Note: the PDK is modified. The flow below ran on ASAP7 with modified .lib files, in which the cells' delays, pin capacitances and power were randomly rescaled. The results are therefore not those of the original ASAP7. The other PDK files (.lef, .gds, wire RC) are unchanged.

### src/rtl/alu_seq.sv
// alu_seq: sequential ALU, single-cycle ops plus iterative shift-add multiply.
// Define ALU_MUL_EARLY_EXIT_EN to end a multiply once no multiplier bits remain.
module alu_seq #(
   parameter int WIDTH = 12
) (
   input  logic             clk,
   input  logic             rst,
   input  logic [WIDTH-1:0] a,
   input  logic [WIDTH-1:0] b,
   input  logic [2:0]       op,
   input  logic             start,
   output logic [WIDTH-1:0] result,
   output logic             zWrEn,
   output logic             done,
   output logic             busy
);

   localparam int CW = $clog2(WIDTH);
   localparam logic [CW-1:0] LAST = CW'(WIDTH - 1);

   localparam logic [2:0] OP_PASS = 3'd0;
   localparam logic [2:0] OP_ADD  = 3'd1;
   localparam logic [2:0] OP_SUB  = 3'd2;
   localparam logic [2:0] OP_MUL  = 3'd3;
   localparam logic [2:0] OP_INC  = 3'd4;
   localparam logic [2:0] OP_DEC  = 3'd5;
   localparam logic [2:0] OP_AND  = 3'd6;
   localparam logic [2:0] OP_NOP  = 3'd7;

   typedef enum logic {IDLE, MUL} state_t;

   state_t           state;
   state_t           state_nxt;
   logic [WIDTH-1:0] acc;
   logic [WIDTH-1:0] mcand;
   logic [WIDTH-1:0] mplier;
   logic [WIDTH-1:0] acc_nxt;
   logic [WIDTH-1:0] mplier_nxt;
   logic [WIDTH-1:0] alu_res;
   logic [CW-1:0]    cnt;
   logic             mul_last;
   logic             do_alu;
   logic             do_nop;
   logic             do_mul;
   logic             mul_fin;

   assign acc_nxt    = acc + (mplier[0] ? mcand : '0);
   assign mplier_nxt = mplier >> 1;

`ifdef ALU_MUL_EARLY_EXIT_EN
   assign mul_last = (cnt == LAST) || (mplier_nxt == '0);
`else
   assign mul_last = (cnt == LAST);
`endif

   always_ff @(posedge clk or negedge rst) begin
      if (!rst) state <= IDLE;
      else      state <= state_nxt;
   end

   always_comb begin
      state_nxt = state;
      unique case (state)
         IDLE: if (do_mul)   state_nxt = MUL;
         MUL:  if (mul_last) state_nxt = IDLE;
      endcase
   end

   always_comb begin
      do_alu  = 1'b0;
      do_nop  = 1'b0;
      do_mul  = 1'b0;
      mul_fin = (state == MUL) && mul_last;
      if (state == IDLE && start) begin
         unique case (1'b1)
            (op == OP_MUL): do_mul = 1'b1;
            (op == OP_NOP): do_nop = 1'b1;
            default:        do_alu = 1'b1;
         endcase
      end
   end

   always_comb begin
      case (op)
         OP_PASS: alu_res = a;
         OP_ADD:  alu_res = a + b;
         OP_SUB:  alu_res = a - b;
         OP_INC:  alu_res = a + WIDTH'(1);
         OP_DEC:  alu_res = a - WIDTH'(1);
         OP_AND:  alu_res = a & b;
         default: alu_res = a;
      endcase
   end

   // Multiply operands are captured on the start edge; inputs are ignored after.
   always_ff @(posedge clk or negedge rst) begin
      if (!rst) begin
         result <= '0;
         zWrEn  <= 1'b0;
         done   <= 1'b0;
         busy   <= 1'b0;
         acc    <= '0;
         mcand  <= '0;
         mplier <= '0;
         cnt    <= '0;
      end else begin
         done  <= do_alu | do_nop | mul_fin;
         zWrEn <= do_alu | mul_fin;
         busy  <= do_mul | (busy & ~mul_fin);
         if (do_alu)       result <= alu_res;
         else if (mul_fin) result <= acc_nxt;
         if (do_mul) begin
            acc    <= '0;
            mcand  <= a;
            mplier <= b;
            cnt    <= '0;
         end else if (state == MUL) begin
            acc    <= acc_nxt;
            mcand  <= mcand << 1;
            mplier <= mplier_nxt;
            cnt    <= cnt + CW'(1);
         end
      end
   end

endmodule

### config.mk
export PLATFORM = asap7
export DESIGN_NAME = alu_seq
export DESIGN_NICKNAME = d
export VERILOG_FILES = /design/src/rtl/alu_seq.sv
export SDC_FILE = /design/constraint.sdc
export NUM_CORES = 1
export LEC_CHECK = 0
export BUFFER_PORTS_ARGS = -buffer_cell BUFx3_ASAP7_75t_R
export CAP_MARGIN = 40
export CORE_UTILIZATION = 55
export CORNER = TC
export CTS_CLUSTER_DIAMETER = 40
export CTS_CLUSTER_SIZE = 20
export DETAILED_ROUTE_END_ITERATION = 12
export HOLD_SLACK_MARGIN = 12.0
export PLACE_DENSITY = 0.89
export SYNTH_ARGS = -nofsm -noshare
export SYNTH_HDL_FRONTEND = slang
export SYNTH_SLANG_ARGS = --single-unit
export TC_NLDM_LIB_FILES = /design/modified/asap7sc7p5t_AO_RVT_TT_nldm_211120.lib /design/modified/asap7sc7p5t_INVBUF_RVT_TT_nldm_220122.lib /design/modified/asap7sc7p5t_OA_RVT_TT_nldm_211120.lib /design/modified/asap7sc7p5t_SIMPLE_RVT_TT_nldm_211120.lib /design/modified/asap7sc7p5t_SEQ_RVT_TT_nldm_220123.lib
### constraint.sdc
# times in ps, capacitances in fF
create_clock -name clk -period 370 [get_ports clk]
set_input_delay 74 -clock clk [delete_from_list [all_inputs] [get_ports clk]]
set_output_delay 74 -clock clk [all_outputs]
set_load 10 [all_outputs]
### asap7_excerpts/config.mk
# Excerpt of asap7/config.mk
# The design's config.mk overrides what is set with ?=.
export DONT_USE_CELLS          = *x1p*_ASAP7* *xp*_ASAP7*
export DONT_USE_CELLS          += SDF* ICG*
export PLACE_DENSITY ?= 0.60
export MIN_ROUTING_LAYER       ?= M2
export MIN_CLK_ROUTING_LAYER   ?= M4
export MAX_ROUTING_LAYER       ?= M7
### asap7_excerpts/tech.lef
# Excerpt of asap7/lef/asap7_tech_1x_201209.lef
LAYER M1
  TYPE ROUTING ;
  DIRECTION VERTICAL ;
  PITCH 0.036 ;
  WIDTH 0.018 ;
END M1
LAYER M2
  TYPE ROUTING ;
  DIRECTION HORIZONTAL ;
  WIDTH 0.018 ;
  PITCH 0.045 0.036 ;
END M2
LAYER M3
  TYPE ROUTING ;
  DIRECTION VERTICAL ;
  PITCH 0.036 ;
  WIDTH 0.018 ;
END M3
LAYER M4
  TYPE ROUTING ;
  DIRECTION HORIZONTAL ;
  PITCH 0.048 ;
  WIDTH 0.024 ;
END M4
LAYER M5
  TYPE ROUTING ;
  DIRECTION VERTICAL ;
  PITCH 0.048 ;
  WIDTH 0.024 ;
END M5
LAYER M6
  TYPE ROUTING ;
  DIRECTION HORIZONTAL ;
  PITCH 0.064 ;
  WIDTH 0.032 ;
END M6
LAYER M7
  TYPE ROUTING ;
  DIRECTION VERTICAL ;
  PITCH 0.064 ;
  WIDTH 0.032 ;
  TYPE ROUTING ;
  DIRECTION VERTICAL ;
END M7
# Excerpt of asap7/lef/asap7sc7p5t_28_R_1x_220121a.lef
SITE asap7sc7p5t
  CLASS CORE ;
  SIZE 0.054 BY 0.270 ;
END asap7sc7p5t
### asap7_excerpts/setRC.tcl
# Excerpt of asap7/setRC.tcl
# kohm/um and fF/um, for estimates until the routed wires are extracted.
set_layer_rc -layer M2 -resistance 4.62311E-02 -capacitance 1.84542E-01
set_layer_rc -layer M3 -resistance 3.63251E-02 -capacitance 1.53955E-01
set_layer_rc -layer M4 -resistance 2.03083E-02 -capacitance 1.89434E-01
set_layer_rc -layer M5 -resistance 1.93005E-02 -capacitance 1.71593E-01
set_layer_rc -layer M6 -resistance 1.18619E-02 -capacitance 1.76146E-01
set_layer_rc -layer M7 -resistance 1.25311E-02 -capacitance 1.47030E-01
set_wire_rc -signal -resistance 3.23151E-02 -capacitance 1.73323E-01
set_wire_rc -clock -resistance 5.13971E-02 -capacitance 1.44549E-01
### asap7_excerpts/modified/cells.lib
/* modified .lib: these are not the original PDK's values */
/* Excerpt of the modified library that the flow read. It holds, for a selection of cell families,
   the type with the most total area after synthesis (run 1). It also covers part of the worst setup
   path after synthesis (run 1). Some of that path's arcs have their delay table, with only the
   index points near the path's slews and loads. Of an arc's conditions, only those that set its
   delay on the path are kept. The other tables are samples, cut to their first index points. Units
   and nominal conditions, the same in each file, are given once. Other cells, attributes and tables
   are omitted. */
/* /design/modified/asap7sc7p5t_AO_RVT_TT_nldm_211120.lib (modified) */
library (asap7sc7p5t_AO_RVT_TT_nldm_211120) {
  delay_model : table_lookup;
  capacitive_load_unit (1,ff);
  leakage_power_unit : "1pW";
  time_unit : "1ps";
  voltage_unit : "1V";
  nom_voltage : 0.7;
  lu_table_template (delay_template_7x7_x1) {
    variable_1 : input_net_transition;
    variable_2 : total_output_net_capacitance;
  }
  power_lut_template (power_template_7x7_x1) {
    variable_1 : input_transition_time;
    variable_2 : total_output_net_capacitance;
  }
  cell (AO21x1_ASAP7_75t_R) {
    area : 0.08748;
    leakage_power () {
      value : 71.5865;
    }
    pin (Y) {
      direction : output;
      function : "(A1 * A2) + (B)";
      max_capacitance : 46.08;
      timing () {
        related_pin : "A2";
        timing_sense : positive_unate;
        timing_type : combinational;
        cell_fall (delay_template_7x7_x1) {
          index_1 ("5, 10, 20");
          index_2 ("0.72, 1.44");
          values ( \
            "15.4974, 17.971", \
            "16.6631, 19.1396", \
            "19.1377, 21.6073" \
          );
        }
      }
      internal_power () {
        related_pin : "B";
        when : "(!A1 * !A2)";
        rise_power (power_template_7x7_x1) {
          index_1 ("5, 10, 20");
          index_2 ("0.72, 1.44, 2.88");
          values ( \
            "0.0970291, 0.100921, 0.104107", \
            "0.0930355, 0.0967075, 0.100011", \
            "0.0891226, 0.0922173, 0.0963859" \
          );
        }
      }
    }
    pin (A1) {
      direction : input;
      capacitance : 0.567145;
    }
    pin (A2) {
      direction : input;
      capacitance : 0.58142;
    }
    pin (B) {
      direction : input;
      capacitance : 0.582152;
    }
  }
}
/* /design/modified/asap7sc7p5t_INVBUF_RVT_TT_nldm_220122.lib (modified) */
library (asap7sc7p5t_INVBUF_RVT_TT_nldm_211120) {
  lu_table_template (delay_template_7x7_x1) {
    variable_1 : input_net_transition;
    variable_2 : total_output_net_capacitance;
  }
  cell (BUFx2_ASAP7_75t_R) {
    area : 0.0729;
    leakage_power () {
      value : 115.962;
    }
    pin (Y) {
      direction : output;
      function : "A";
      max_capacitance : 92.16;
    }
    pin (A) {
      direction : input;
      capacitance : 0.55565;
    }
  }
  cell (BUFx3_ASAP7_75t_R) {
    area : 0.08748;
    pin (Y) {
      direction : output;
      function : "A";
      max_capacitance : 92.16;
      timing () {
        related_pin : "A";
        timing_sense : positive_unate;
        timing_type : combinational;
        cell_fall (delay_template_7x7_x1) {
          index_1 ("5, 10");
          index_2 ("1.44, 2.88, 5.76, 11.52");
          values ( \
            "14.9756, 16.98, 20.3629, 26.3479", \
            "16.4996, 18.5098, 21.8912, 27.8966" \
          );
        }
      }
    }
    pin (A) {
      direction : input;
      capacitance : 0.654774;
    }
  }
  cell (INVx1_ASAP7_75t_R) {
    area : 0.04374;
    leakage_power () {
      value : 65.9949;
    }
    pin (Y) {
      direction : output;
      function : "!A";
      max_capacitance : 46.08;
      timing () {
        related_pin : "A";
        timing_sense : negative_unate;
        timing_type : combinational;
        cell_rise (delay_template_7x7_x1) {
          index_1 ("10, 20, 40");
          index_2 ("1.44, 2.88");
          values ( \
            "12.6613, 18.8711", \
            "16.6428, 23.0694", \
            "22.5615, 30.7773" \
          );
        }
      }
    }
    pin (A) {
      direction : input;
      capacitance : 0.818305;
    }
  }
}
/* /design/modified/asap7sc7p5t_OA_RVT_TT_nldm_211120.lib (modified) */
library (asap7sc7p5t_OA_RVT_TT_nldm_211120) {
  lu_table_template (delay_template_7x7_x1) {
    variable_1 : input_net_transition;
    variable_2 : total_output_net_capacitance;
  }
  cell (OA211x2_ASAP7_75t_R) {
    area : 0.11664;
    leakage_power () {
      value : 133.095;
    }
    pin (Y) {
      direction : output;
      function : "(A1 * B * C) + (A2 * B * C)";
      max_capacitance : 92.16;
      timing () {
        related_pin : "C";
        timing_sense : positive_unate;
        timing_type : combinational;
        when : "(A1 * A2 * B)";
        cell_fall (delay_template_7x7_x1) {
          index_1 ("5, 10");
          index_2 ("1.44, 2.88");
          values ( \
            "30.3448, 33.6698", \
            "31.6913, 35.0356" \
          );
        }
      }
    }
    pin (A1) {
      direction : input;
      capacitance : 0.541782;
    }
    pin (A2) {
      direction : input;
      capacitance : 0.573768;
    }
    pin (B) {
      direction : input;
      capacitance : 0.437131;
    }
    pin (C) {
      direction : input;
      capacitance : 0.448944;
    }
  }
}
/* /design/modified/asap7sc7p5t_SIMPLE_RVT_TT_nldm_211120.lib (modified) */
library (asap7sc7p5t_SIMPLE_RVT_TT_nldm_211120) {
  lu_table_template (delay_template_7x7_x1) {
    variable_1 : input_net_transition;
    variable_2 : total_output_net_capacitance;
  }
  power_lut_template (power_template_7x7_x1) {
    variable_1 : input_transition_time;
    variable_2 : total_output_net_capacitance;
  }
  cell (AND3x1_ASAP7_75t_R) {
    area : 0.08748;
    leakage_power () {
      value : 66.5016;
    }
    pin (Y) {
      direction : output;
      function : "(A * B * C)";
      max_capacitance : 46.08;
      timing () {
        related_pin : "A";
        timing_sense : positive_unate;
        timing_type : combinational;
        cell_rise (delay_template_7x7_x1) {
          index_1 ("5, 10, 20");
          index_2 ("0.72, 1.44");
          values ( \
            "22.9984, 26.9699", \
            "24.359, 28.3801", \
            "27.3684, 31.2739" \
          );
        }
      }
    }
    pin (A) {
      direction : input;
      capacitance : 0.743091;
    }
    pin (B) {
      direction : input;
      capacitance : 0.696799;
    }
    pin (C) {
      direction : input;
      capacitance : 0.695885;
    }
  }
  cell (FAx1_ASAP7_75t_R) {
    area : 0.20412;
    leakage_power () {
      value : 125.192;
    }
    pin (CON) {
      direction : output;
      function : "(!A * !B) + (!A * !CI) + (!B * !CI)";
      max_capacitance : 46.08;
      timing () {
        related_pin : "CI";
        timing_sense : negative_unate;
        timing_type : combinational;
        when : "(A * !B)";
        cell_fall (delay_template_7x7_x1) {
          index_1 ("20, 40");
          index_2 ("0.72, 1.44");
          values ( \
            "12.2754, 15.0794", \
            "15.887, 19.2913" \
          );
        }
      }
    }
    pin (SN) {
      direction : output;
      function : "(A * B * !CI) + (A * !B * CI) + (!A * B * CI) + (!A * !B * !CI)";
      max_capacitance : 46.08;
    }
    pin (A) {
      direction : input;
      capacitance : 2.13754;
    }
    pin (B) {
      direction : input;
      capacitance : 2.33615;
    }
    pin (CI) {
      direction : input;
      capacitance : 1.74852;
    }
  }
  cell (NAND2x1_ASAP7_75t_R) {
    area : 0.08748;
    leakage_power () {
      value : 57.4784;
    }
    pin (Y) {
      direction : output;
      function : "(!A) + (!B)";
      max_capacitance : 46.08;
      timing () {
        related_pin : "A";
        timing_sense : negative_unate;
        timing_type : combinational;
        cell_rise (delay_template_7x7_x1) {
          index_1 ("5, 10");
          index_2 ("0.72, 1.44, 2.88");
          values ( \
            "9.02808, 11.6069, 16.6368", \
            "10.5205, 13.184, 18.1971" \
          );
        }
      }
    }
    pin (A) {
      direction : input;
      capacitance : 0.950576;
    }
    pin (B) {
      direction : input;
      capacitance : 0.950718;
    }
  }
  cell (NOR2x1_ASAP7_75t_R) {
    area : 0.08748;
    leakage_power () {
      value : 91.0897;
    }
    pin (Y) {
      direction : output;
      function : "(!A * !B)";
      max_capacitance : 46.08;
      timing () {
        related_pin : "A";
        timing_sense : negative_unate;
        timing_type : combinational;
        cell_rise (delay_template_7x7_x1) {
          index_1 ("5, 10");
          index_2 ("0.72, 1.44, 2.88");
          values ( \
            "5.69764, 7.42002, 10.8131", \
            "6.6207, 8.35668, 11.7674" \
          );
        }
      }
    }
    pin (A) {
      direction : input;
      capacitance : 1.33181;
    }
    pin (B) {
      direction : input;
      capacitance : 1.35285;
    }
  }
  cell (OR2x2_ASAP7_75t_R) {
    area : 0.08748;
    pin (Y) {
      direction : output;
      function : "(A) + (B)";
      max_capacitance : 92.16;
      timing () {
        related_pin : "A";
        timing_sense : positive_unate;
        timing_type : combinational;
        cell_fall (delay_template_7x7_x1) {
          index_1 ("10, 20");
          index_2 ("1.44, 2.88, 5.76");
          values ( \
            "18.4999, 21.0675, 25.3351", \
            "20.452, 23.0213, 27.286" \
          );
        }
      }
    }
    pin (A) {
      direction : input;
      capacitance : 0.542187;
    }
    pin (B) {
      direction : input;
      capacitance : 0.557217;
    }
  }
  cell (OR3x1_ASAP7_75t_R) {
    area : 0.08748;
    leakage_power () {
      value : 113.604;
    }
    pin (Y) {
      direction : output;
      function : "(A) + (B) + (C)";
      max_capacitance : 46.08;
    }
    pin (A) {
      direction : input;
      capacitance : 0.632915;
    }
    pin (B) {
      direction : input;
      capacitance : 0.591776;
    }
    pin (C) {
      direction : input;
      capacitance : 0.592082;
    }
  }
  cell (TIEHIx1_ASAP7_75t_R) {
    area : 0.04374;
    leakage_power () {
      value : 0.771613;
    }
    pin (H) {
      direction : output;
      function : "1";
    }
  }
  cell (XNOR2x2_ASAP7_75t_R) {
    area : 0.16038;
    leakage_power () {
      value : 208.153;
    }
    pin (Y) {
      direction : output;
      function : "(A * B) + (!A * !B)";
      max_capacitance : 92.16;
      internal_power () {
        related_pin : "B";
        when : "!A";
        rise_power (power_template_7x7_x1) {
          index_1 ("5, 10");
          index_2 ("1.44, 2.88, 5.76");
          values ( \
            "0.528866, 0.537331, 0.545649", \
            "0.524591, 0.532705, 0.540718" \
          );
        }
      }
    }
    pin (A) {
      direction : input;
      capacitance : 1.07965;
    }
    pin (B) {
      direction : input;
      capacitance : 1.04379;
    }
  }
  cell (XOR2x2_ASAP7_75t_R) {
    area : 0.16038;
    pin (Y) {
      direction : output;
      function : "(A * !B) + (!A * B)";
      max_capacitance : 92.16;
      timing () {
        related_pin : "A";
        timing_sense : negative_unate;
        timing_type : combinational;
        when : "B";
        cell_rise (delay_template_7x7_x1) {
          index_1 ("10, 20");
          index_2 ("1.44, 2.88");
          values ( \
            "31.7702, 35.3468", \
            "34.8309, 38.3693" \
          );
        }
      }
    }
    pin (A) {
      direction : input;
      capacitance : 1.02213;
    }
    pin (B) {
      direction : input;
      capacitance : 1.07895;
    }
  }
}
/* /design/modified/asap7sc7p5t_SEQ_RVT_TT_nldm_220123.lib (modified) */
library (asap7sc7p5t_SEQ_RVT_TT_nldm_220123) {
  lu_table_template (delay_template_7x7) {
    variable_1 : input_net_transition;
    variable_2 : total_output_net_capacitance;
  }
  power_lut_template (passive_power_template_7x1) {
    variable_1 : input_transition_time;
  }
  cell (DFFASRHQNx1_ASAP7_75t_R) {
    area : 0.37908;
    leakage_power () {
      value : 239.501;
    }
    pin (QN) {
      direction : output;
      function : "IQN";
      max_capacitance : 46.08;
      timing () {
        related_pin : "CLK";
        timing_sense : non_unate;
        timing_type : rising_edge;
        cell_fall (delay_template_7x7) {
          index_1 ("5, 10");
          index_2 ("0.72, 1.44, 2.88");
          values ( \
            "51.7931, 57.5517, 66.5439", \
            "53.4875, 59.2593, 68.2559" \
          );
        }
      }
    }
    pin (CLK) {
      direction : input;
      capacitance : 0.518447;
      internal_power () {
        when : "(!D * !RESETN * !SETN * !QN)";
        rise_power (passive_power_template_7x1) {
          index_1 ("5, 10, 20");
          values ( \
            "0.267014, 0.264108, 0.259228" \
          );
        }
      }
    }
    pin (D) {
      direction : input;
      capacitance : 0.62908;
    }
    pin (RESETN) {
      direction : input;
      capacitance : 0.828565;
    }
    pin (SETN) {
      direction : input;
      capacitance : 1.20898;
    }
    ff (IQN,IQNN) {
      clear : "!SETN";
      clocked_on : "CLK";
      next_state : "!D";
      preset : "!RESETN";
    }
  }
}
# results with the modified .lib
# Cells and area after synthesis (run 1), for the excerpt's cell types
synth_cell_usage:
  columns: ["cell", "count", "area_um2"]
  rows:
  - ["DFFASRHQNx1", 56, 21.228]
  - ["AO21x1", 71, 6.211]
  - ["XNOR2x2", 24, 3.849]
  - ["AND3x1", 36, 3.149]
  - ["BUFx2", 42, 3.062]
  - ["INVx1", 70, 3.062]
  - ["OA211x2", 25, 2.916]
  - ["NOR2x1", 30, 2.624]
  - ["OR3x1", 28, 2.449]
  - ["NAND2x1", 21, 1.837]
  - ["OR2x2", 21, 1.837]
  - ["XOR2x2", 9, 1.443]
  - ["FAx1", 4, 0.816]
  - ["BUFx3", 4, 0.350]
  - ["TIEHIx1", 1, 0.044]
  - ["other types (23)", 145, 17.817]
  - ["total", 587, 72.696]

# Worst setup path after synthesis (run 1), arc by arc
# Ideal clock, no wire load.
synth_path_start:
  path_type: "reg2reg"
  launch_clock_arrival_ps: 0.0
synth_arcs:
  columns: ["cell", "pins", "edges", "input_transition_ps", "output_load_fF", "arc_delay_ps", "out_arrival_ps"]
  rows:
  - ["DFFASRHQNx1", "CLK to QN", "rise to fall", 0.0, 2.33, 61.4, 61.4]
  - ["BUFx6f", "A to Y", "fall to fall", 33.9, 5.76, 25.0, 86.4]
  - ["OR3x1", "C to Y", "fall to fall", 10.8, 0.65, 21.7, 108.1]
  - ["BUFx3", "A to Y", "fall to fall", 9.1, 3.46, 18.9, 127.0]
  - ["OR2x2", "A to Y", "fall to fall", 11.3, 1.98, 19.7, 146.7]
  - ["AO221x1", "A2 to Y", "fall to fall", 9.8, 2.39, 31.3, 178.0]
  - ["AO32x1", "A1 to Y", "fall to fall", 19.0, 2.39, 30.5, 208.5]
  - ["AO32x1", "A1 to Y", "fall to fall", 18.5, 0.44, 23.5, 232.0]
  - ["OA211x2", "C to Y", "fall to fall", 8.3, 2.14, 32.9, 264.9]
  - ["INVx1", "A to Y", "fall to rise", 14.7, 1.75, 15.9, 280.7]
  - ["FAx1", "CI to CON", "rise to fall", 20.8, 1.02, 13.6, 294.4]
  - ["XOR2x2", "A to Y", "fall to rise", 18.6, 2.80, 37.7, 332.1]
  - ["XNOR2x2", "B to Y", "rise to fall", 17.3, 0.58, 33.2, 365.3]
  - ["AO21x1", "A2 to Y", "fall to fall", 9.0, 1.12, 17.8, 383.1]
  - ["AO32x1", "B1 to Y", "fall to fall", 10.2, 0.58, 23.7, 406.8]
  - ["AO21x1", "B to Y", "fall to fall", 9.8, 0.63, 17.7, 424.6]
synth_path_end:
  arrival_ps: 424.6
  required_ps: 362.0
  slack_ps: -62.6

# results with the modified .lib
==> results.toml, run 1 <==
[finish]
nets = 776
layout_commonest_cell = "BUFx3"
final_cell_mix = "BUFx3 (138), AO21x1 (71), INVx1 (67), DFFASRHQNx1 (56), TIEHIx1 (56)"
diodes = 0
num-fill-cells = 623
syn2layout_area_growth_pct = 20.6
drive_above_1_share_pct = 38.9

[power_and_ir_drop]
p_switching_uw = 515
seqPwrFrac_pct = 31.5
switching_share_pct = 50.4
p_comb_share_pct = 59.7
p_total_mw = 1.02
p_int_uw = 506
leakagePower_nw = 57.5
p_clk_share_pct = 8.8
ir_worst_vdd_uv = 3940
power-per-cell-area_nw_per_um2 = 11600

[timing]
slew_violations = 0
hold_ws_ps = 13.3
worst_pin_slew_ps = 140
period_minus_slack_ps = 434
clock_skew_ps = 5.81
relSlewSlack_pct = 56.3
rsz0062_at_grt = "true"
post-route-period-util_pct = 117
fmax_mhz = 2310
hold_viol_final = 0
setup_slack_ps = -63.5
finalSetupViolCount = 9

[floorplanning]
row_count = 42
ioPinCount = 45
design.die.area_um2 = 182
die_w_um = 13.5
start_util_pct = 56.0
core_area_um2 = 130
die_h_um = 13.5

[placed_design]
place.gp.congestion = 0.609
port_buffers = 44
hpwl_um = 1310

[global_routing]
gr-total-overflow = 0
grt_pass1_vias = 5682
grtUsageTotal_pct = 11.5
grt_pass1_wl_um = 2710
grt_max_degree = 57

[yosys]
seq_area_frac_synth_pct = 29.2
synth-seq-cells = 56
synthArstFlopShare_pct = 100
ys.flop_type = "DFFASRHQNx1"
synth-warning-count = 1
avgSynthCellArea_um2 = 0.124
netlist_instances = 587
ys_types = 38
syn_area_um2 = 72.7

[worst_setup_path]
cp.arrival_ps = 488
r2r_end = "result[10]"
ff2ff_path_depth = 14
crit_path_end = "result[10]"
reg2reg_from = "mcand[1]"
startpoint = "mcand[1]"
required_ps = 424
cp-end-kind = "flop"
crit_type = "flop to flop"
critPathLaunchType = "flop"
rrSetupSlack_ps = -64
crit_fanout = 6

[clocking]
cts_buffer_depth = 2
cts_buffers = 5
path_clk_slew_ps = 34
cts_tree = "built"
hold_buffers = 0
root_buffer = "BUFx4"
cts-htree-levels = 2
cts.sinks = 56
clkLatencyLatePin_ps = 58

[detailed_routing]
wl_m2_um = 539
drtIter0Drc = 169
drt-wirelength-per-cell_um = 2.04
wl_m3_um = 899
vias = 6114
wl_m4_um = 205
firstDrtPassIters = 4
ant_nets = 0
viasPerCell = 7.39
drc = 0
wirelength_um = 1690

[min_path]
hold_class = "primary input to async pin"

[run_status]
violations = "negative setup slack"
status = "finished with violations"

[job]
cap_violations = 0
-- metal layers --
layer	part of all wire, %	track usage, %
M2	32	25.1
M3	53	25.5
M4	12	2.50
M5	2.5	2.70
M6	0	0
M7	0	0
-- cell type report --
type / instances / area [um^2] / area share (%)
multi-input combinational: 412 / 45.0 / 51.3
clock buffer: 5 / 0.510 / 0.582
timing repair buffer: 141 / 12.7 / 14.5
tie: 56 / 2.45 / 2.79
tap: 84 / 2.45 / 2.79
clock inverter: 3 / 0.292 / 0.333
inverter: 70 / 3.11 / 3.54
sequential: 56 / 21.2 / 24.2
-- worst max-delay path, stage by stage (launching register included) --
cell and delay, ps:
DFFASRHQNx1 82, OR4x1 37, AND5x2 36, AO221x1 28, BUFx3 18, AO31x2 18, AO32x1 23, OA211x2 32
INVx2 12, FAx1 12, XOR2x2 36, XNOR2x2 33, AO21x1 20, AO32x1 25, AO21x1 18
-- state kept, by name (all words and copies together) (netlist names) --
signal,count
cnt,4
state,1
mcand,12
busy,1
acc,12
done,1
result,12
mplier,12
zWrEn,1
-- logic make-up (layout without fill, tap and decap cells) --
| family | Yosys count | count (layout) | share of synthesized area, % |
|---|---|---|---|
| other | 1 | 56 | 0.0602 |
| xor gates and xnor gates | 33 | 33 | 7.28 |
| adders and majority gates | 9 | 9 | 2.03 |
| buffers and inverters | 118 | 219 | 9.27 |
| AOI/OAI and AO/OA | 194 | 194 | 30.4 |
| and+or+nand+nor | 176 | 176 | 21.8 |
| DFF | 56 | 56 | 29.2 |
-- synth_stat cells, drive strengths merged (9+ instances only) --
master / count / area share, %
NOR2: 30 / 3.6
AO21: 71 / 8.5
AND2: 22 / 2.6
XOR2: 9 / 2.0
AO32: 11 / 1.8
OA21: 19 / 2.7
BUF: 48 / 5.1
DFFASRHQN: 56 / 29
OR3: 28 / 3.4
OR2: 21 / 2.5
NAND2: 21 / 2.5
INV: 70 / 4.2
OA211: 25 / 4.0
OAI21: 14 / 2.2
AO221: 31 / 6.2
AND3: 36 / 4.3
XNOR2: 24 / 5.3
-- per-stage QoR --
stage	setup TNS (ps)	std cells	instance area (um^2)	util [%]	worst slack, ps
final	-277	827	87.7	67.5	-63.5
after floorplan	-154	642	75.5	-	-58.1
after global placement	-265	807	85.4	65.7	-55.0
after global routing	-353	827	87.7	67.5	-70.2
after CTS	-235	824	87.2	67.1	-58.0
after detailed placement	-312	807	85.4	65.7	-60.4
-- power groups by stage --
stage | logic [mW] | registers (mW) | clock network (mW)
floorplan | 0.498 | 0.312 | 0
global placement | 0.584 | 0.325 | 0
detailed placement | 0.596 | 0.328 | 0
CTS | 0.604 | 0.321 | 0.0897
global route | 0.633 | 0.326 | 0.0940
finish | 0.609 | 0.322 | 0.0898
-- how the worst min path moves through the flow --
stage                     cells past startpoint  slack [ps]       from         to
after global routing                          1          13        rst     acc[1]
after global placement                        1          56  result[6]  result[6]
after floorplan                               0          53        rst     acc[0]
final                                         1          13        rst     acc[4]
after CTS                                     2          31       a[0]   mcand[0]
after detailed placement                      1          56  result[4]  result[4]
-- timing repair --
action,in CTS,in global routing
resized for setup,2,0
pin swaps,13,7
setup buffers,10,2
endpoints found under the hold margin,0,0
endpoints found under the setup margin,9,10
No activity file was read; power rests on OpenSTA's default activity.
==> run 2: changes to the inputs <==
==> constraint.sdc (replaced) <==
# times in ps, capacitances in fF
create_clock -name clk -period 370 [get_ports clk]
set_input_delay 18.5 -clock clk [delete_from_list [all_inputs] [get_ports clk]]
set_output_delay 18.5 -clock clk [all_outputs]
set_load 10 [all_outputs]
# results with the modified .lib
==> run 2 against run 1 <==
Net effect: critical path depth shrank 1; clock power is 4.7% lower; setup slack worse by 0.38 ps; sequential power about the same; global-route usage is 0.32 points higher; first-iteration DRC count grew 14%; final cell count up 2.1%; flip-flop and latch count is the same; total power is essentially flat; hold slack better by 0.089 ps; the run still ends with negative setup slack unresolved.
==> results.toml, run 2 (same netlist as run 1, synthesis figures left out) <==
[run_status]
status = "finished with violations"
violations = "negative setup slack"

[timing]
rsz0062_at_grt = "true"
relSlewSlack_pct = 39.4
finalSetupViolCount = 7
slew_violations = 0
worst_pin_slew_ps = 194
fmax_mhz = 2300
clock_skew_ps = 4.52
setup_slack_ps = -63.9
hold_viol_final = 0
post-route-period-util_pct = 117
period_minus_slack_ps = 434

[detailed_routing]
firstDrtPassIters = 4
ant_nets = 0
viasPerCell = 7.61
drc = 0
drtIter0Drc = 192
drt-wirelength-per-cell_um = 2.07
wl_m4_um = 251
wl_m2_um = 515
wirelength_um = 1740
vias = 6424
wl_m3_um = 932

[floorplanning]
core_area_um2 = 130
start_util_pct = 56.0
die_h_um = 13.5
die_w_um = 13.5
row_count = 42
design.die.area_um2 = 182
ioPinCount = 45

[worst_setup_path]
cp.arrival_ps = 487
crit_path_max_incr_delay_ps = 81
crit_type = "flop to flop"
crit_fanout = 6
required_ps = 423
cpMostUsedCell = "AO32x1"
crit_slowest_cell = "DFFASRHQNx1"
critPathLaunchType = "flop"
cp-end-kind = "flop"
crit_chain = "OR5x1 -> AND5x1 -> AO221x1 -> AO32x1 -> AO32x1 -> OA211x2 -> INVx2 -> FAx1 -> XOR2x2 -> XNOR2x2 -> AO21x1 -> AO32x1 -> AO21x1"

[clocking]
path_clk_slew_ps = 32
cts-htree-levels = 2
cts_buffer_depth = 2
cts_tree = "built"
cts.sinks = 56
clkLatencyLatePin_ps = 57
root_buffer = "BUFx4"
cts_buffers = 5

[finish]
syn2layout_area_growth_pct = 21.0
nets = 793
finalInstanceArea_um2 = 88.0
num-fill-cells = 610
layout_commonest_cell = "BUFx3"
diodes = 0
final_util_pct = 67.8
fin_cells = 844
drive_above_1_share_pct = 39.6
final_cell_mix = "BUFx3 (93), AO21x1 (71), INVx1 (69), BUFx2 (62)"

[placed_design]
hpwl_um = 1280
port_buffers = 44
dpl.cell_count = 769
dpl_cell_area_um2 = 81.9
place_ws_ps = -56.8
place.gp.congestion = 0.579

[power_and_ir_drop]
power-per-cell-area_nw_per_um2 = 11600
leakagePower_nw = 56.8
ir_worst_vdd_uv = 3580

[min_path]
hold_class = "primary input to flop"

[global_routing]
grt_max_degree = 57
grt_pass1_wl_um = 2820
grtUsageTotal_pct = 11.9
grt_pass1_vias = 5896
gr-total-overflow = 0

[job]
cap_violations = 0
[run 2: changes by cell type in the layout (fill, tap and decap cells not counted), moves of 2 or more]
cell / delta
BUFx2: +62
BUFx3: -45
INVx1: +2
INVx2: -2
INVx4: +2
[run 2: final cells by class]
type	count	area, um^2	share of cell area [%]
tap	84	2.45	2.78
clock inverter	3	0.248	0.282
multi-input combinational	412	44.7	50.9
timing repair buffer	158	13.3	15.1
clock buffer	5	0.510	0.580
inverter	70	3.08	3.50
tie	56	2.45	2.78
sequential	56	21.2	24.1
[run 2: worst paths after layout]
path                                 from    endpoint  slack (ps)  cells past startpoint
worst min-delay path                 b[3]   mplier[3]          13                      4
worst max register to register   mcand[2]  result[10]         -64                     13
worst max-delay path             mcand[2]  result[10]         -64                     13
max in group asynchronous             rst      acc[4]         270                      5
worst min register to register  result[6]   result[6]          55                      1
min in group asynchronous             rst      acc[3]          14                      4
[run 2: critical path, delay by kind of cell (launching register included)]
kind / cells / cell delay, ps
adder cells (fa/ha/maj): 1 / 12
XOR/XNOR: 2 / 69
flip-flops: 1 / 81
AO/OA/AOI/OAI: 7 / 188
buffers and inverters: 1 / 12
AND/OR/NAND/NOR: 2 / 67
[run 2: routing by layer]
metal  track usage [%]  share of wire, %  vias up
M7                   0                 0        -
M2                26.4                30     3413
M3                26.3                53      598
M1                   -                 -     2360
M5                2.72               2.6        0
M6                   0                 0        0
M4                1.88                14       53
[run 2: per-stage QoR]
step / hold WS [ps] / setup TNS [ps] / power [mW]
2_1_floorplan: -2.45 / -144 / 0.809
3_3_place_gp: 42.6 / -179 / 0.900
3_5_place_dp: 43.0 / -223 / 0.914
4_1_cts: 13.2 / -231 / 1.01
5_1_grt: 13.1 / -331 / 1.05
6_report: 13.4 / -245 / 1.02
[run 2: timing repair]
action / in CTS / in global routing
hold buffers: 61 / 1
pin swaps: 7 / 0
setup endpoints to repair: 9 / 9
endpoints found under the hold margin: 83 / 25
setup buffers: 5 / 0
resized for setup: 1 / 0
[run 2: where the power goes]
| group | leakage, nW | internal [mW] | total (mW) | switching (mW) |
|---|---|---|---|---|
| clock network | 0.870 | 0.0179 | 0.0856 | 0.0677 |
| registers | 7.41 | 0.256 | 0.323 | 0.0666 |
| logic | 48.5 | 0.232 | 0.612 | 0.380 |
| total | 56.8 | 0.506 | 1.02 | 0.514 |
==> run 3: changes to the inputs <==
- PLACE_DENSITY: 0.89 -> 0.79
# results with the modified .lib
==> run 3 against run 2 <==
Net effect: the run still ends with negative setup slack unresolved; final cell count increased by 0.24%; total power increased by 0.32%; via count decreased by 0.72%; sequential share of layout area decreased by 0.088 points; critical endpoint unchanged; count of clock-buffer cells in the layout unchanged.
==> results.toml, run 3 (same netlist as run 1, synthesis figures left out) <==
[run_status]
status = "finished with violations"
violations = "negative setup slack"

[timing]
setup_tns_ps = -242
setup_slack_ps = -58.7
slew_violations = 0
hold_viol_final = 0
clock_skew_ps = 5.00
post-route-period-util_pct = 116
finalSetupViolCount = 8
fmax_mhz = 2330
worst_pin_slew_ps = 147
rsz0062_at_grt = "true"
hold_ws_ps = 11.8
relSlewSlack_pct = 54.0
period_minus_slack_ps = 429

[power_and_ir_drop]
leakagePower_nw = 57.1
p_total_mw = 1.02
ir_worst_vdd_uv = 4210
power-per-cell-area_nw_per_um2 = 11600

[worst_setup_path]
startpoint = "mcand[1]"
ff2ff_path_depth = 14
cp.arrival_ps = 484
r2r_end = "result[10]"
reg2reg_from = "mcand[1]"
rrSetupSlack_ps = -59
critPathLaunchType = "flop"
crit_fanout = 5
required_ps = 425
cp-end-kind = "flop"
crit_type = "flop to flop"

[clocking]
root_buffer = "BUFx4"
cts.sinks = 56
cts_buffers = 5
clkLatencyLatePin_ps = 58
path_clk_slew_ps = 31
cts_tree = "built"
cts-htree-levels = 2
cts_buffer_depth = 2

[detailed_routing]
firstDrtPassIters = 4
wirelength_um = 1760
drc = 0
drt-wirelength-per-cell_um = 2.08
ant_nets = 0
drtIter0Drc = 188
vias = 6378
viasPerCell = 7.54

[placed_design]
hpwl_um = 1270
port_buffers = 44
place.gp.congestion = 0.563
dpl_cell_area_um2 = 82.2
dpl.cell_count = 772
place_ws_ps = -55.5

[global_routing]
grt_pass1_vias = 5781
grt_pass1_wl_um = 2790
grtUsageTotal_pct = 12.0
gr-total-overflow = 0
grt_max_degree = 57

[finish]
diodes = 0
nets = 795
finalInstanceArea_um2 = 88.3
layout_commonest_cell = "BUFx3"
final_util_pct = 68.0
drive_above_1_share_pct = 39.8
fin_cells = 846
syn2layout_area_growth_pct = 21.5
final_cell_mix = "BUFx3 (97), AO21x1 (71), INVx1 (69), BUFx2 (60)"
num-fill-cells = 655

[floorplanning]
die_w_um = 13.5
design.die.area_um2 = 182
core_area_um2 = 130
ioPinCount = 45
die_h_um = 13.5
start_util_pct = 56.0
row_count = 42

[job]
cap_violations = 0

[min_path]
hold_class = "primary input to async pin"
-- run 3: changes by cell type in the layout (fill, tap and decap cells not counted), sizes merged --
cell / delta
BUF: +2
-- run 3: critical path: stages, from the launching register on --
cell         delay (ps)
DFFASRHQNx1          78
OR4x1                35
AND5x2               35
AO221x1              32
BUFx3                20
AO31x2               17
AO32x1               23
OA211x2              32
INVx2                12
FAx1                 13
XOR2x2               36
XNOR2x2              33
AO21x1               18
AO32x1               24
AO21x1               18
-- run 3: timing repair --
item | 4_1_cts | 5_1_grt
endpoints found under the hold margin | 84 | 24
endpoints found under the setup margin | 8 | 8
hold buffers | 59 | 1
pin swaps | 13 | 3
gates resized for setup | 1 | 1
setup buffers | 3 | 3
-- run 3: worst max path at each step --
stage	slack (ps)	depth (start not counted)	endpoint
2_1_floorplan	-58	15	result[10]
3_3_place_gp	-52	14	result[10]
3_5_place_dp	-55	14	result[10]
4_1_cts	-57	14	result[10]
5_1_grt	-66	14	result[10]
6_report	-59	14	result[10]
-- run 3: final cells by class --
class                      count  area [um^2]  share of cell area (%)
clock buffer                   5        0.510                   0.578
clock inverter                 3        0.248                   0.281
inverter                      70         3.08                    3.48
multi-input combinational    412         44.9                    50.8
sequential                    56         21.2                    24.0
tap                           84         2.45                    2.77
tie                           56         2.45                    2.77
timing repair buffer         160         13.5                    15.3
-- run 3: metal layers --
metal	vias up	wire (um)	global-route usage, %
M1	2364	-	-
M2	3439	560	26.3
M3	526	944	26.7
M4	46	213	2.19
M5	3	37	2.45
M6	0	3	0
M7	-	0	0
-- run 3: power breakdown --
part	leakage (nW)	switching (mW)	internal (mW)	total (mW)
Sequential	7.41	0.0608	0.256	0.317
Clock	0.870	0.0685	0.0179	0.0865
Combinational	48.8	0.387	0.234	0.620
